--- src/rtl/stream_dwc_pkg.sv ---
// Shared defaults and sizing helpers for the streaming width converters.
// The down-converter uses it now; the matching up-converter will reuse it.
package stream_dwc_pkg;

  localparam int unsigned DWC_IW = 256;
  localparam int unsigned DWC_OW = 32;

  function automatic int unsigned dwc_ratio(input int unsigned wide_w, input int unsigned narrow_w);
    return wide_w / narrow_w;
  endfunction

  // Ceiling log2; returns 0 for v <= 1.
  function automatic int unsigned dwc_clog2(input int unsigned v);
    int unsigned r;
    r = 0;
    for (int unsigned p = 1; p < v; p = p * 2) r++;
    return r;
  endfunction

endpackage

--- src/rtl/streaming_dwc_down.sv ---
// Serialises one IW-bit word into IW/OW narrow beats, least significant first.
// A new wide word is accepted in the same cycle the last beat leaves.
module streaming_dwc_down
  import stream_dwc_pkg::*;
#(
  parameter int unsigned IW = DWC_IW,
  parameter int unsigned OW = DWC_OW
) (
  input  logic                      ap_clk,
  input  logic                      ap_rst_n,
  input  logic [IW-1:0]             in0_V_V_TDATA,
  input  logic                      in0_V_V_TVALID,
  output logic                      in0_V_V_TREADY,
  output logic [OW-1:0]             out_V_V_TDATA,
  output logic                      out_V_V_TVALID,
  input  logic                      out_V_V_TREADY,
  output logic [dwc_clog2(IW/OW):0] count
);

  localparam int unsigned R     = dwc_ratio(IW, OW);
  localparam int unsigned IDX_W = dwc_clog2(R);
  localparam int unsigned CNT_W = dwc_clog2(R) + 1;
  localparam logic [IDX_W-1:0] LAST_IDX = IDX_W'(R - 1);

  logic [IW-1:0]    data_q, data_d;
  logic             full_q, full_d;
  logic [IDX_W-1:0] idx_q,  idx_d;
  logic             in_hs, out_hs, last_beat;
  logic [OW-1:0]    sub_w [R];

  for (genvar gi = 0; gi < R; gi++) begin : g_sub
    assign sub_w[gi] = data_q[gi*OW +: OW];
  end

  assign last_beat      = (idx_q == LAST_IDX);
  assign out_V_V_TDATA  = sub_w[idx_q];
  assign out_V_V_TVALID = full_q;
  // Reset gates ready so nothing is accepted while the block is held in reset.
  assign in0_V_V_TREADY = ap_rst_n & (~full_q | (out_V_V_TREADY & last_beat));
  assign count          = full_q ? (CNT_W'(R) - CNT_W'(idx_q)) : '0;

  assign out_hs = full_q & out_V_V_TREADY;
  assign in_hs  = in0_V_V_TVALID & in0_V_V_TREADY;

  always_comb begin
    data_d = data_q;
    full_d = full_q;
    idx_d  = idx_q;
    if (out_hs) begin
      if (last_beat) begin
        idx_d  = '0;
        full_d = 1'b0;
      end else begin
        idx_d = idx_q + IDX_W'(1);
      end
    end
    // A load overrides the drain of the last beat, giving back-to-back words.
    if (in_hs) begin
      data_d = in0_V_V_TDATA;
      full_d = 1'b1;
      idx_d  = '0;
    end
  end

  always_ff @(posedge ap_clk or negedge ap_rst_n) begin
    if (!ap_rst_n) begin
      full_q <= 1'b0;
      idx_q  <= '0;
    end else begin
      full_q <= full_d;
      idx_q  <= idx_d;
    end
  end

  // Payload needs no reset: it is only observed while full_q is set.
  always_ff @(posedge ap_clk) begin
    data_q <= data_d;
  end

endmodule
--- config.mk ---
export PLATFORM = asap7
export DESIGN_NAME = streaming_dwc_down
export DESIGN_NICKNAME = d
export VERILOG_FILES = /design/src/rtl/stream_dwc_pkg.sv /design/src/rtl/streaming_dwc_down.sv
export SDC_FILE = /design/constraint.sdc
export NUM_CORES = 1
export LEC_CHECK = 0
export ABC_CLOCK_PERIOD_IN_PS = 360
export BUFFER_PORTS_ARGS = -buffer_cell BUFx2_ASAP7_75t_R
export CAP_MARGIN = 20
export CORE_MARGIN = 1
export CORE_UTILIZATION = 30
export CORNER = TC
export CTS_CLUSTER_DIAMETER = 10
export DETAILED_ROUTE_END_ITERATION = 16
export MAX_ROUTING_LAYER = M5
export PLACE_DENSITY = 0.61
export SYNTH_ARGS = -nofsm -noshare
export SYNTH_HDL_FRONTEND = slang
export SYNTH_SLANG_ARGS = --single-unit
--- constraint.sdc ---
# times in ps, capacitances in fF
create_clock -name ap_clk -period 360 [get_ports ap_clk]
set_input_delay 54 -clock ap_clk [delete_from_list [all_inputs] [get_ports ap_clk]]
set_output_delay 54 -clock ap_clk [all_outputs]
set_load 3 [all_outputs]
--- asap7_excerpts/config.mk ---
# From asap7/config.mk (excerpt)
# The design's config.mk overrides what is set with ?=.
export DONT_USE_CELLS          = *x1p*_ASAP7* *xp*_ASAP7*
export DONT_USE_CELLS          += SDF* ICG*
export IO_PLACER_H             ?= M4
export IO_PLACER_V             ?= M5
export PLACE_DENSITY ?= 0.60
export MIN_ROUTING_LAYER       ?= M2
export MIN_CLK_ROUTING_LAYER   ?= M4
export MAX_ROUTING_LAYER       ?= M7
--- asap7_excerpts/tech.lef ---
# From asap7/lef/asap7_tech_1x_201209.lef (excerpt)
LAYER M1
  TYPE ROUTING ;
  DIRECTION VERTICAL ;
  PITCH 0.036 ;
  WIDTH 0.018 ;
END M1
LAYER M2
  TYPE ROUTING ;
  DIRECTION HORIZONTAL ;
  WIDTH 0.018 ;
  PITCH 0.045 0.036 ;
END M2
LAYER M3
  TYPE ROUTING ;
  DIRECTION VERTICAL ;
  PITCH 0.036 ;
  WIDTH 0.018 ;
END M3
LAYER M4
  TYPE ROUTING ;
  DIRECTION HORIZONTAL ;
  PITCH 0.048 ;
  WIDTH 0.024 ;
END M4
LAYER M5
  TYPE ROUTING ;
  DIRECTION VERTICAL ;
  PITCH 0.048 ;
  WIDTH 0.024 ;
END M5
LAYER M6
  TYPE ROUTING ;
  DIRECTION HORIZONTAL ;
  PITCH 0.064 ;
  WIDTH 0.032 ;
END M6
LAYER M7
  TYPE ROUTING ;
  DIRECTION VERTICAL ;
  PITCH 0.064 ;
  WIDTH 0.032 ;
  TYPE ROUTING ;
  DIRECTION VERTICAL ;
END M7
# From asap7/lef/asap7sc7p5t_28_R_1x_220121a.lef (excerpt)
SITE asap7sc7p5t
  CLASS CORE ;
  SIZE 0.054 BY 0.270 ;
END asap7sc7p5t
--- asap7_excerpts/setRC.tcl ---
# From asap7/setRC.tcl (excerpt)
# Resistance in kohm and capacitance in fF, per um of wire. Final timing uses extracted values instead.
set_layer_rc -layer M2 -resistance 4.62311E-02 -capacitance 1.84542E-01
set_layer_rc -layer M3 -resistance 3.63251E-02 -capacitance 1.53955E-01
set_layer_rc -layer M4 -resistance 2.03083E-02 -capacitance 1.89434E-01
set_layer_rc -layer M5 -resistance 1.93005E-02 -capacitance 1.71593E-01
set_layer_rc -layer M6 -resistance 1.18619E-02 -capacitance 1.76146E-01
set_layer_rc -layer M7 -resistance 1.25311E-02 -capacitance 1.47030E-01
set_wire_rc -signal -resistance 3.23151E-02 -capacitance 1.73323E-01
set_wire_rc -clock -resistance 5.13971E-02 -capacitance 1.44549E-01
--- asap7_excerpts/cells.lib ---
/* Excerpt of the cell library that the flow read, with its values unchanged. It holds, for a
   selection of cell families, the type with the most instances after synthesis (run 1). Some cells
   of the worst setup path after layout (run 1) are included. Delay tables are given for some arcs
   of that path. Of an arc's conditions, only those that set its delay on the path are kept. All
   files have the units and conditions of the first. Other cells, attributes and tables are omitted.
   */
/* asap7/lib/NLDM/asap7sc7p5t_AO_RVT_TT_nldm_211120.lib.gz */
library (asap7sc7p5t_AO_RVT_TT_nldm_211120) {
  delay_model : table_lookup;
  capacitive_load_unit (1,ff);
  leakage_power_unit : "1pW";
  time_unit : "1ps";
  voltage_unit : "1V";
  nom_temperature : 25;
  nom_voltage : 0.7;
  operating_conditions (PVT_0P7V_25C) {
    process : 1;
    temperature : 25;
    voltage : 0.7;
  }
  lu_table_template (delay_template_7x7_x1) {
    variable_1 : input_net_transition;
    variable_2 : total_output_net_capacitance;
  }
  cell (AO21x1_ASAP7_75t_R) {
    area : 0.08748;
    leakage_power () {
      value : 121.333;
    }
    pin (Y) {
      direction : output;
      function : "(A1 * A2) + (B)";
      timing () {
        related_pin : "B";
        timing_sense : positive_unate;
        timing_type : combinational;
        when : "(!A1 * A2)";
        cell_fall (delay_template_7x7_x1) {
          index_1 ("5, 10, 20, 40, 80, 160, 320");
          index_2 ("0.72, 1.44, 2.88, 5.76, 11.52, 23.04, 46.08");
          values ( \
            "20.81, 23.8612, 29.1279, 38.7999, 57.5879, 94.9455, 169.559", \
            "22.0584, 25.1099, 30.3734, 40.0511, 58.8442, 96.2096, 170.819", \
            "24.6174, 27.6486, 32.9208, 42.6057, 61.4042, 98.7667, 173.379", \
            "28.9417, 32.0751, 37.433, 47.1668, 65.987, 103.329, 177.942", \
            "35.149, 38.4277, 43.9538, 53.8348, 72.8262, 110.203, 184.794", \
            "44.1108, 47.6239, 53.3742, 63.4855, 82.4563, 120.003, 194.66", \
            "57.3373, 61.3034, 67.5283, 77.9373, 96.9572, 134.506, 209.271" \
          );
        }
      }
    }
    pin (A1) {
      direction : input;
      capacitance : 0.556025;
      rise_capacitance : 0.556025;
      fall_capacitance : 0.547479;
    }
    pin (A2) {
      direction : input;
      capacitance : 0.57002;
      rise_capacitance : 0.57002;
      fall_capacitance : 0.56961;
    }
    pin (B) {
      direction : input;
      capacitance : 0.570737;
      rise_capacitance : 0.56451;
      fall_capacitance : 0.570737;
    }
  }
}
/* asap7/lib/NLDM/asap7sc7p5t_INVBUF_RVT_TT_nldm_220122.lib.gz */
library (asap7sc7p5t_INVBUF_RVT_TT_nldm_211120) {
  lu_table_template (delay_template_7x7_x1) {
    variable_1 : input_net_transition;
    variable_2 : total_output_net_capacitance;
  }
  cell (BUFx12f_ASAP7_75t_R) {
    area : 0.26244;
    pin (Y) {
      direction : output;
      function : "A";
      timing () {
        related_pin : "A";
        timing_sense : positive_unate;
        timing_type : combinational;
        cell_fall (delay_template_7x7_x1) {
          index_1 ("5, 10, 20, 40, 80, 160, 320");
          index_2 ("5.76, 11.52, 23.04, 46.08, 92.16, 184.32, 368.64");
          values ( \
            "16.2531, 18.6136, 22.5512, 29.5339, 42.7988, 68.9533, 121.104", \
            "18.1214, 20.4883, 24.4453, 31.4325, 44.7167, 70.8636, 122.995", \
            "21.6225, 23.9807, 27.9103, 34.9016, 48.1752, 74.3416, 126.496", \
            "27.5888, 30.0249, 34.0631, 41.1239, 54.4568, 80.5981, 132.747", \
            "35.7581, 38.3931, 42.6129, 49.87, 63.2443, 89.4197, 141.538", \
            "46.9161, 49.8208, 54.4359, 61.9201, 75.4442, 101.596, 153.748", \
            "62.2664, 65.6266, 70.7808, 78.7848, 92.6449, 118.666, 170.649" \
          );
        }
      }
    }
    pin (A) {
      direction : input;
      capacitance : 2.34288;
      rise_capacitance : 2.34288;
      fall_capacitance : 2.34141;
    }
  }
  cell (INVx1_ASAP7_75t_R) {
    area : 0.04374;
    leakage_power () {
      value : 51.1588;
    }
    pin (Y) {
      direction : output;
      function : "!A";
    }
    pin (A) {
      direction : input;
      capacitance : 0.619928;
      rise_capacitance : 0.619928;
      fall_capacitance : 0.619647;
    }
  }
}
/* asap7/lib/NLDM/asap7sc7p5t_OA_RVT_TT_nldm_211120.lib.gz */
library (asap7sc7p5t_OA_RVT_TT_nldm_211120) {
  lu_table_template (delay_template_7x7_x1) {
    variable_1 : input_net_transition;
    variable_2 : total_output_net_capacitance;
  }
  cell (OA222x2_ASAP7_75t_R) {
    area : 0.17496;
    pin (Y) {
      direction : output;
      function : "(A1 * B1 * C1) + (A1 * B1 * C2) + (A1 * B2 * C1) + (A1 * B2 * C2) + (A2 * B1 * C1) + (A2 * B1 * C2) + (A2 * B2 * C1) + (A2 * B2 * C2)";
      timing () {
        related_pin : "C1";
        timing_sense : positive_unate;
        timing_type : combinational;
        when : "(!A1 * A2 * !B1 * B2 * !C2)";
        cell_fall (delay_template_7x7_x1) {
          index_1 ("5, 10, 20, 40, 80, 160, 320");
          index_2 ("1.44, 2.88, 5.76, 11.52, 23.04, 46.08, 92.16");
          values ( \
            "31.5189, 35.6064, 42.0988, 52.9279, 72.5238, 110.285, 185.282", \
            "32.9894, 37.0752, 43.5665, 54.4136, 73.9932, 111.756, 186.753", \
            "36.1013, 40.1798, 46.6696, 57.5238, 77.1018, 114.869, 189.87", \
            "42.8894, 46.9545, 53.4361, 64.3023, 83.8878, 121.661, 196.662", \
            "54.2165, 58.4579, 65.1195, 76.1121, 95.7502, 133.553, 208.46", \
            "69.8549, 74.5042, 81.5915, 92.9009, 112.838, 150.822, 225.848", \
            "91.2186, 96.4736, 104.311, 116.351, 136.668, 174.618, 249.73" \
          );
        }
      }
    }
    pin (A1) {
      direction : input;
      capacitance : 0.589071;
      rise_capacitance : 0.588953;
      fall_capacitance : 0.589071;
    }
    pin (A2) {
      direction : input;
      capacitance : 0.54543;
      rise_capacitance : 0.538624;
      fall_capacitance : 0.54543;
    }
    pin (B1) {
      direction : input;
      capacitance : 0.544597;
      rise_capacitance : 0.544597;
      fall_capacitance : 0.538149;
    }
    pin (B2) {
      direction : input;
      capacitance : 0.498912;
      rise_capacitance : 0.497985;
      fall_capacitance : 0.498912;
    }
    pin (C1) {
      direction : input;
      capacitance : 0.548482;
      rise_capacitance : 0.548482;
      fall_capacitance : 0.541228;
    }
    pin (C2) {
      direction : input;
      capacitance : 0.515187;
      rise_capacitance : 0.515187;
      fall_capacitance : 0.514814;
    }
  }
}
/* asap7/lib/NLDM/asap7sc7p5t_SEQ_RVT_TT_nldm_220123.lib */
library (asap7sc7p5t_SEQ_RVT_TT_nldm_220123) {
  cell (DFFHQNx1_ASAP7_75t_R) {
    area : 0.2916;
    leakage_power () {
      value : 229.737;
    }
    pin (QN) {
      direction : output;
      function : "IQN";
    }
    pin (CLK) {
      direction : input;
      capacitance : 0.474736;
      rise_capacitance : 0.474467;
      fall_capacitance : 0.474736;
    }
    pin (D) {
      direction : input;
      capacitance : 0.558822;
      rise_capacitance : 0.558822;
      fall_capacitance : 0.555706;
    }
    ff (IQN,IQNN) {
      clocked_on : "CLK";
      next_state : "!D";
    }
  }
}
/* asap7/lib/NLDM/asap7sc7p5t_SIMPLE_RVT_TT_nldm_211120.lib.gz */
library (asap7sc7p5t_SIMPLE_RVT_TT_nldm_211120) {
  cell (AND3x1_ASAP7_75t_R) {
    area : 0.08748;
    leakage_power () {
      value : 100.76;
    }
    pin (Y) {
      direction : output;
      function : "(A * B * C)";
    }
    pin (A) {
      direction : input;
      capacitance : 0.589755;
      rise_capacitance : 0.589102;
      fall_capacitance : 0.589755;
    }
    pin (B) {
      direction : input;
      capacitance : 0.553015;
      rise_capacitance : 0.553015;
      fall_capacitance : 0.541101;
    }
    pin (C) {
      direction : input;
      capacitance : 0.55229;
      rise_capacitance : 0.55229;
      fall_capacitance : 0.539277;
    }
  }
}
; ---- Word level (Yosys, flattened, before mapping)
; Cells that the tools add are included.
[classes]
n_addsub = 2
n_lt_le_gt_ge = 1
eq_ne = 1
muxes = 10
n_bitwise = 7
reduce_logical = 3
[op_table]
columns = cell, count
row1 = $bmux W32 S3, 1
row2 = $mux W32, 2
row3 = $mux W3, 3
row4 = $and A1 B1 Y1, 4
row5 = $ge A4 B4 Y1 const B, 1
row6 = $mux W4, 1
row7 = $not A3 Y4, 1
row8 = $reduce_bool A2 Y1, 2
row9 = $sub A4 B3 Y4 const A, 1
row10 = $add A3 B1 Y3 const B, 1
row11 = $eq A3 B3 Y1 const B, 1
row12 = $mux W1, 3
row13 = $reduce_and A2 Y1, 1
row14 = $not A1 Y1, 1
row15 = $or A1 B1 Y1, 1
[totals]
reg_bits = 260

; ---- Depth between registers and ports, before layout
; Gate-level depths: netlist (run 1).
[depth]
word_depth = 7
mapped_depth = 7
ltp_nobuf = 4

; ---- Worst setup path after synthesis (run 1)
; OpenSTA, ideal clock, no wires.
[synth_path]
path_kind = register to output
startpoint = reg idx_q[0]
endpoint = out out_V_V_TDATA[14]
arrival_ps = 248.0
t_required_ps = 306.0
slack_ps = 58.0
path_stages_with_launch = 7
path_buffers = 2
path_cell_list = DFFASRHQNx1 AND2x2 BUFx3 BUFx2 OA211x2 AO21x1 OR3x1
[synth_between]
elab_chain_len = 4
[synth_rtl]
columns = element, line
row1 = from (decl), streaming_dwc_down.sv:27  ; logic [IDX_W-1:0] idx_q, idx_d;
row2 = from (signal assigned), streaming_dwc_down.sv:71  ; idx_q <= idx_d;
row3 = $not A3 Y4 (not written as such), streaming_dwc_down.sv:36  ; assign out_V_V_TDATA = sub_w[idx_q];
row4 = $bmux W32 S3, streaming_dwc_down.sv:36
row5 = $mux W32 (not written as such) (2 in series), streaming_dwc_down.sv:36
row6 = to (decl), streaming_dwc_down.sv:14  ; output logic [OW-1:0] out_V_V_TDATA,
; Every way passes these cells. The select of a mux whose other input is x is not followed.

; ---- Final worst setup path (run 1)
[layout_path]
startpoint = reg idx_q[1]
endpoint = out out_V_V_TDATA[21]
; The elaborated chain is that of the path after synthesis.

; ---- Cells and area after synthesis (run 1), for the excerpt's cell types
[synth_cell_usage]
columns = lib_cell, count, area_um2
row1 = INVx1, 261, 11.416
row2 = AND3x1, 259, 22.657
row3 = DFFHQNx1, 256, 74.650
row4 = AO21x1, 192, 16.796
row5 = OA222x2, 3, 0.525
row6 = types not in the excerpt (21), 535, 52.984
row7 = total, 1506, 179.028

; ---- Worst setup path after layout (run 1), arc by arc
; Loads are pin plus wire capacitance. Wire resistance can move a delay away from a plain table lookup.
[layout_launch]
path_kind = register to output
launch_clk_at_ps = 88.8
[layout_path_arcs]
columns = lib_cell, arc, edges, input_wire_delay_ps, in_slew_ps, fanout, load_cap_fF, cell_delay_ps, out_arrival_ps
row1 = DFFASRHQNx1, CLK->QN, rise->fall, 0.0, 15.6, 1, 1.28, 60.4, 149.3
row2 = BUFx6f, A->Y, fall->fall, 0.1, 26.1, 9, 16.90, 31.2, 180.6
row3 = BUFx12f, A->Y, fall->fall, 1.8, 26.8, 41, 37.53, 26.2, 208.6
row4 = AND2x4, B->Y, fall->fall, 19.7, 67.6, 1, 0.62, 33.4, 261.7
row5 = AO21x1, B->Y, fall->fall, 0.0, 8.4, 1, 0.75, 21.7, 283.4
row6 = OA222x2, C1->Y, fall->fall, 0.1, 10.4, 1, 2.05, 34.6, 318.2
row7 = AOI21x1, A2->Y, fall->rise, 0.6, 16.4, 1, 1.73, 17.2, 336.0
row8 = BUFx3, A->Y, rise->rise, 0.4, 26.0, 1, 3.27, 24.8, 361.2
[layout_path_end]
arrival_ps = 361.6
t_required_ps = 306.0
slack_ps = -55.6

==> results.yml, run 1 <==
run_status:
  run_status: "finished with violations"
  violations_in_the_final_reports: "setup timing"
placed_design:
  place_worst_setup_slack_ps: 10.0
  gpl.final_weighted_congestion: 0.649
  post-place-cells: 1895
  dpl_hpwl_mm: 4.00
  placed_area_um2: 201
  portBuffers: 297
worst_setup_path:
  rr_startpoint: "idx_q[1]"
  start_kind: "flop"
  worstRegToRegCells: 8
  critical_path_class: "reg -> out"
  critical_path_peak_fanout: 41
  required_ps: 306
  timing.reg2reg.setup_slack_ps: 1
  slowest_delay_ps: 60
  timing.rr.end: "data_q[133]"
  worstSetupEndpointType: "output port"
  critical_path.slowest_cell: "DFFASRHQNx1"
  timing.critical_path.cells: "BUFx6f, BUFx12f, AND2x4, AO21x1, OA222x2, AOI21x1, BUFx3"
  arrival_time_of_data_at_the_critical_path_endpoint_ps: 362
power_and_ir_drop:
  p_sw_frac: 0.360
  sequential_group_share_of_total_power: 0.355
  power_per_cell_area_nw_per_um2: 22200
  internal-power_mw: 3.27
  pwr-share-clk: 0.151
  largest_vdd_supply_drop_uv: 5740
  leakage_nw: 205
  power.switching_mw: 1.84
  combinationalPowerShare: 0.493
drt:
  route.final.wire_length_mm: 5.62
  1st_pass_router_iterations: 5
  drc: 0
  route.vias.total: 15200
  viasPerCell: 6.93
  final_antenna_net_count: 0
  routedWlPerCell_um: 2.56
  initialDrtViolationCount: 417
cells_and_area:
  postLayoutCellArea_um2: 230
  drive_gt1_frac: 0.435
  final_cell_mix: "540 x BUFx2, 260 x INVx1, 259 x AND3x1"
  area.growth.synth_to_final_pct: 28.5
  nets: 2259
  antenna-diode-count: 0
  final_common_cell: "BUFx2"
  finalNonFillerCells: 2192
sta:
  max_clock_freq_mhz: 2410
  final-setup-viol-count: 35
  rsz0062_at_grt: "true"
  totalNegativeSetupSlack_ps: -1625
  final-hold-violation-count: 0
  drv_slew: 0
  worst_pin_slew_ps: 178
  clock-skew-final_ps: 7.48
  period_share: 1.15
  worst_slew_margin_rel: 0.445
  whs_ps: 2.99
  final_critical_path_setup_slack_ps: -55.6
  post-route-min-period_ps: 416
synthesis:
  average_cell_area_after_synthesis_um2: 0.119
  yosysWarningCount: 1
  ys_seq_area_frac: 0.425
  synth_top_flop_cell: "DFFHQNx1"
  mappedNetlistArea_um2: 179
  synth_cell_types: 26
  async_set_or_reset_register_ratio_after_synthesis: 0.0154
  yosys_register_bits: 260
  postSynthCellCount: 1506
die:
  die-height_um: 26.4
  dieArea_um2: 698
  io_pins: 298
  core_um2: 592
  die_x_um: 26.4
  std_cell_rows: 90
  start_util: 0.303
clock_tree:
  clock_latency_at_the_later_pin_of_the_worst_skew_pair_ps: 89
  max-clock-path-buffers: 3
  clockRootBuffer: "BUFx8"
  tritoncts_buffers: 19
  cts_htree_levels: 1
  clk_transition_reported_paths_ps: 16
  cts_sinks: 260
  tritoncts: "built"
min_path:
  worstHoldEndpoint: "data_q[60]"
  worstHoldPathCells: 3
  hold_path.startpoint: "in0_V_V_TDATA[60]"
  timing.hold.worst.class: "in -> reg"
global_routing:
  globalRouteOverflowTotal: 0
  grt_pass1_vias: 13900
  pin_count_of_the_biggest_net_entering_global_routing: 77
  first_pass_grt_wire_length_mm: 8.20
  groute.usage.overall: 0.122
job:
  max_cap_viol_count: 0
-- synth_stat cells, drive strengths merged, types with 4 or more instances --
master | n | share of area
NOR2 | 6 | 0.0033
BUF | 127 | 0.061
AOI21 | 4 | 0.0026
NAND2 | 123 | 0.060
AND2 | 12 | 0.0059
AO21 | 292 | 0.15
INV | 262 | 0.064
DFFHQN | 256 | 0.42
OR3 | 30 | 0.015
OA21 | 29 | 0.017
DFFASRHQN | 4 | 0.0085
AND3 | 259 | 0.13
OA211 | 90 | 0.059
-- stage by stage --
step,util,total power [mW]
after global placement,0.339,4.20
after CTS,0.387,5.10
after global routing,0.389,5.29
final,0.389,5.11
after detailed placement,0.339,4.20
after floorplan,-,3.72
-- final cells by class --
type                            count  area [um2]
Fill cell                        2867         362
Multi-Input combinational cell    857        81.2
Sequential cell                   260        76.2
Timing Repair Buffer              595        47.5
Inverter                          262        11.5
Clock buffer                       25        6.82
Tap cell                          180        5.25
Clock inverter                      9        1.34
Tie cell                            4       0.175
-- routing by layer --
layer	wire (um)	share of wire	GRT usage
M6	0	0	-
M7	0	0	-
M4	483	0.086	0.0204
M2	2590	0.46	0.254
M3	2370	0.42	0.168
M5	174	0.031	0.0186
-- power groups by stage --
| stage | clock network (mW) | logic, mW | registers, mW |
|---|---|---|---|
| after floorplan | 0 | 1.90 | 1.82 |
| after global placement | 0 | 2.35 | 1.85 |
| after detailed placement | 0 | 2.35 | 1.85 |
| after CTS | 0.782 | 2.50 | 1.82 |
| after global routing | 0.808 | 2.64 | 1.84 |
| final | 0.773 | 2.52 | 1.82 |
-- how the worst max path moves through the flow --
stage / start / to / cells after the start
finish: idx_q[1] / out_V_V_TDATA[21] / 7
global route: idx_q[1] / out_V_V_TDATA[17] / 7
CTS: idx_q[1] / out_V_V_TDATA[21] / 7
detailed placement: idx_q[2] / out_V_V_TDATA[1] / 6
global placement: idx_q[2] / out_V_V_TDATA[1] / 6
floorplan: idx_q[0] / out_V_V_TDATA[14] / 6
-- sequential cells by signal (all words and copies together), names as in the netlist --
name	count
out_V_V_TVALID	1
data_q	256
idx_q	3
-- what timing repair did --
action / 4_1_cts / 5_1_grt
setup buffers: 3 / 3
hold endpoints to repair: 251 / 3
hold buffers: 250 / 3
pin swaps: 1 / 4
gates resized for setup: 24 / 11
cloned: 4 / 0
setup endpoints to repair: 36 / 69
-- cells by family (layout without fill, tap and decap cells) --
logic type	count (synthesis)	count (layout)	share of synthesized area
AND/OR/NAND/NOR	431	432	0.211
AO/OA/AOI/OAI	422	422	0.236
other	1	4	0.000244
XOR/XNOR	3	3	0.00269
buffers and inverters	389	891	0.125
flip-flops	260	260	0.425
-- critical path, delay by kind of cell (launching register included) --
| kind | cells | cell delay (ps) |
|---|---|---|
| compound gates | 3 | 74 |
| buf+inv | 3 | 82 |
| flops | 1 | 60 |
| simple gates | 1 | 33 |
No activity file was read; power rests on OpenSTA's default activity.
==> run 2: changes to the inputs <==
CTS_BUF_LIST = BUFx8_ASAP7_75t_R BUFx16f_ASAP7_75t_R   (was unset)
==> run 2 against run 1 <==
- the flow still finishes with violations (setup timing)
- count of clock-buffer cells in the layout down 4
- first-iteration DRC count up 4.1%
- utilization is 0.059 points lower
- sequential cell count unchanged
- cell area shrank 0.15%
- routed wire length is 0.23% lower
- clock power decreased by 3.5%
- clock skew up 0.26 ps
==> results.yml, run 2 (same netlist as run 1, synthesis figures left out) <==
drt:
  initialDrtViolationCount: 434
  wirelength_m2_mm: 2.57
  route.final.wire_length_mm: 5.60
  m4RoutedLength_um: 494
  viasPerCell: 6.88
  routedWlPerCell_um: 2.56
  m3WireLength_mm: 2.36
  route.vias.total: 15100
  final_antenna_net_count: 0
  drc: 0
  1st_pass_router_iterations: 4
cells_and_area:
  register_with_the_most_flip_flops: "data_q"
  antenna-diode-count: 0
  final_cell_mix: "536 x BUFx2, 264 x INVx1, 259 x AND3x1"
  drive_gt1_frac: 0.433
  nets: 2259
  final_common_cell: "BUFx2"
  area.growth.synth_to_final_pct: 28.3
  postLayoutCellArea_um2: 230
  n_fill_cell: 2867
  final_core_util: 0.388
  largest_register_ffs: 256
job:
  max_cap_viol_count: 0
power_and_ir_drop:
  combinationalPowerShare: 0.496
  power_per_cell_area_nw_per_um2: 22100
  pwr-share-clk: 0.147
  largest_vdd_supply_drop_uv: 5780
  power.switching_mw: 1.84
  sequential_group_share_of_total_power: 0.357
  internal-power_mw: 3.24
  p_sw_frac: 0.361
  leakage_nw: 204
  power_mw: 5.08
die:
  dieArea_um2: 698
  die-height_um: 26.4
  std_cell_rows: 90
  core_um2: 592
  start_util: 0.303
  die_x_um: 26.4
  io_pins: 298
global_routing:
  grt_pass1_vias: 13900
  first_pass_grt_wire_length_mm: 8.20
  globalRouteOverflowTotal: 0
  pin_count_of_the_biggest_net_entering_global_routing: 77
  groute.usage.overall: 0.122
run_status:
  violations_in_the_final_reports: "setup timing"
  run_status: "finished with violations"
sta:
  final-hold-violation-count: 0
  final_critical_path_setup_slack_ps: -54.4
  clock-skew-final_ps: 7.74
  post-route-min-period_ps: 414
  worst_slew_margin_rel: 0.458
  whs_ps: 2.67
  drv_slew: 0
  rsz0062_at_grt: "true"
  worst_pin_slew_ps: 174
  final-setup-viol-count: 66
  max_clock_freq_mhz: 2410
  period_share: 1.15
worst_setup_path:
  worstRegToRegCells: 8
  required_ps: 306
  startpoint: "idx_q[1]"
  critical_path_class: "reg -> out"
  arrival_time_of_data_at_the_critical_path_endpoint_ps: 360
  rr_startpoint: "idx_q[1]"
  start_kind: "flop"
  worstSetupEndpointType: "output port"
  critical_path_peak_fanout: 41
clock_tree:
  tritoncts_buffers: 19
  clock_latency_at_the_later_pin_of_the_worst_skew_pair_ps: 89
  clk_transition_reported_paths_ps: 16
  cts_htree_levels: 1
  cts_sinks: 260
  max-clock-path-buffers: 3
  clockRootBuffer: "BUFx8"
  tritoncts: "built"
placed_design:
  dpl_hpwl_mm: 4.00
  portBuffers: 297
  placed_area_um2: 201
  gpl.final_weighted_congestion: 0.649
min_path:
  timing.hold.worst.class: "in -> reg"
  hold_path.startpoint: "in0_V_V_TDATA[55]"
  worstHoldPathCells: 3
-- run 2: cell types whose count changed in the layout (fill, tap and decap cells not counted) --
cell	delta
BUFx24	-2
BUFx2	-4
BUFx16f	+2
INVx1	+4
-- run 2: power by group through the flow --
| stage | registers (mW) | logic [mW] | clock network [mW] |
|---|---|---|---|
| floorplan | 1.82 | 1.90 | 0 |
| global placement | 1.85 | 2.35 | 0 |
| detailed placement | 1.85 | 2.35 | 0 |
| CTS | 1.82 | 2.50 | 0.756 |
| global route | 1.84 | 2.64 | 0.782 |
| finish | 1.82 | 2.52 | 0.746 |
-- run 2: worst max-delay path, stage by stage (launching register included) --
cell and delay [ps]:
DFFASRHQNx1 60, BUFx6f 31, BUFx12f 27, AND2x4 33, AO21x1 22, OA222x2 35, AOI21x1 17, BUFx3 25
-- run 2: timing repair --
action | CTS | global route
gates cloned | 4 | 0
setup buffers | 3 | 3
endpoints found under the setup margin | 36 | 69
gates resized for setup | 24 | 11
pin swaps | 1 | 4
endpoints found under the hold margin | 251 | 3
hold buffers | 250 | 3
-- run 2: layout make-up --
cell class,instances,area (um2),area share
inverter,262,11.5,0.0502
clock buffer,21,6.30,0.0274
tap,180,5.25,0.0229
clock inverter,13,1.52,0.00660
tie,4,0.175,0.000762
timing repair buffer,595,47.5,0.207
sequential,260,76.2,0.332
multi-input combinational,857,81.2,0.354
-- run 2: final timing paths --
kind / slack (ps) / to
setup / recovery: -54 / out_V_V_TDATA[21]
hold / removal: 3 / data_q[55]
setup reg to reg: -11 / data_q[36]
hold reg to reg: 65 / data_q[131]
max in group asynchronous: 328 / idx_q[1]
min in group asynchronous: 11 / idx_q[0]
-- run 2: layer usage --
metal,vias to the layer above,global-route usage,part of all wire
M1,5936,-,-
M2,8046,0.254,0.46
M3,915,0.168,0.42
M4,179,0.0204,0.088
M5,0,0.0186,0.031
M6,0,-,0
M7,-,-,0
-- run 2: metrics by stage --
step | TNS [ps] | cells | worst slack (ps)
floorplan | 0 | 1509 | 58.0
global placement | 0 | 1895 | 15.6
detailed placement | 0 | 1895 | 10.0
CTS | -1624 | 2186 | -54.1
global route | -2031 | 2192 | -66.3
finish | -1802 | 2192 | -54.4
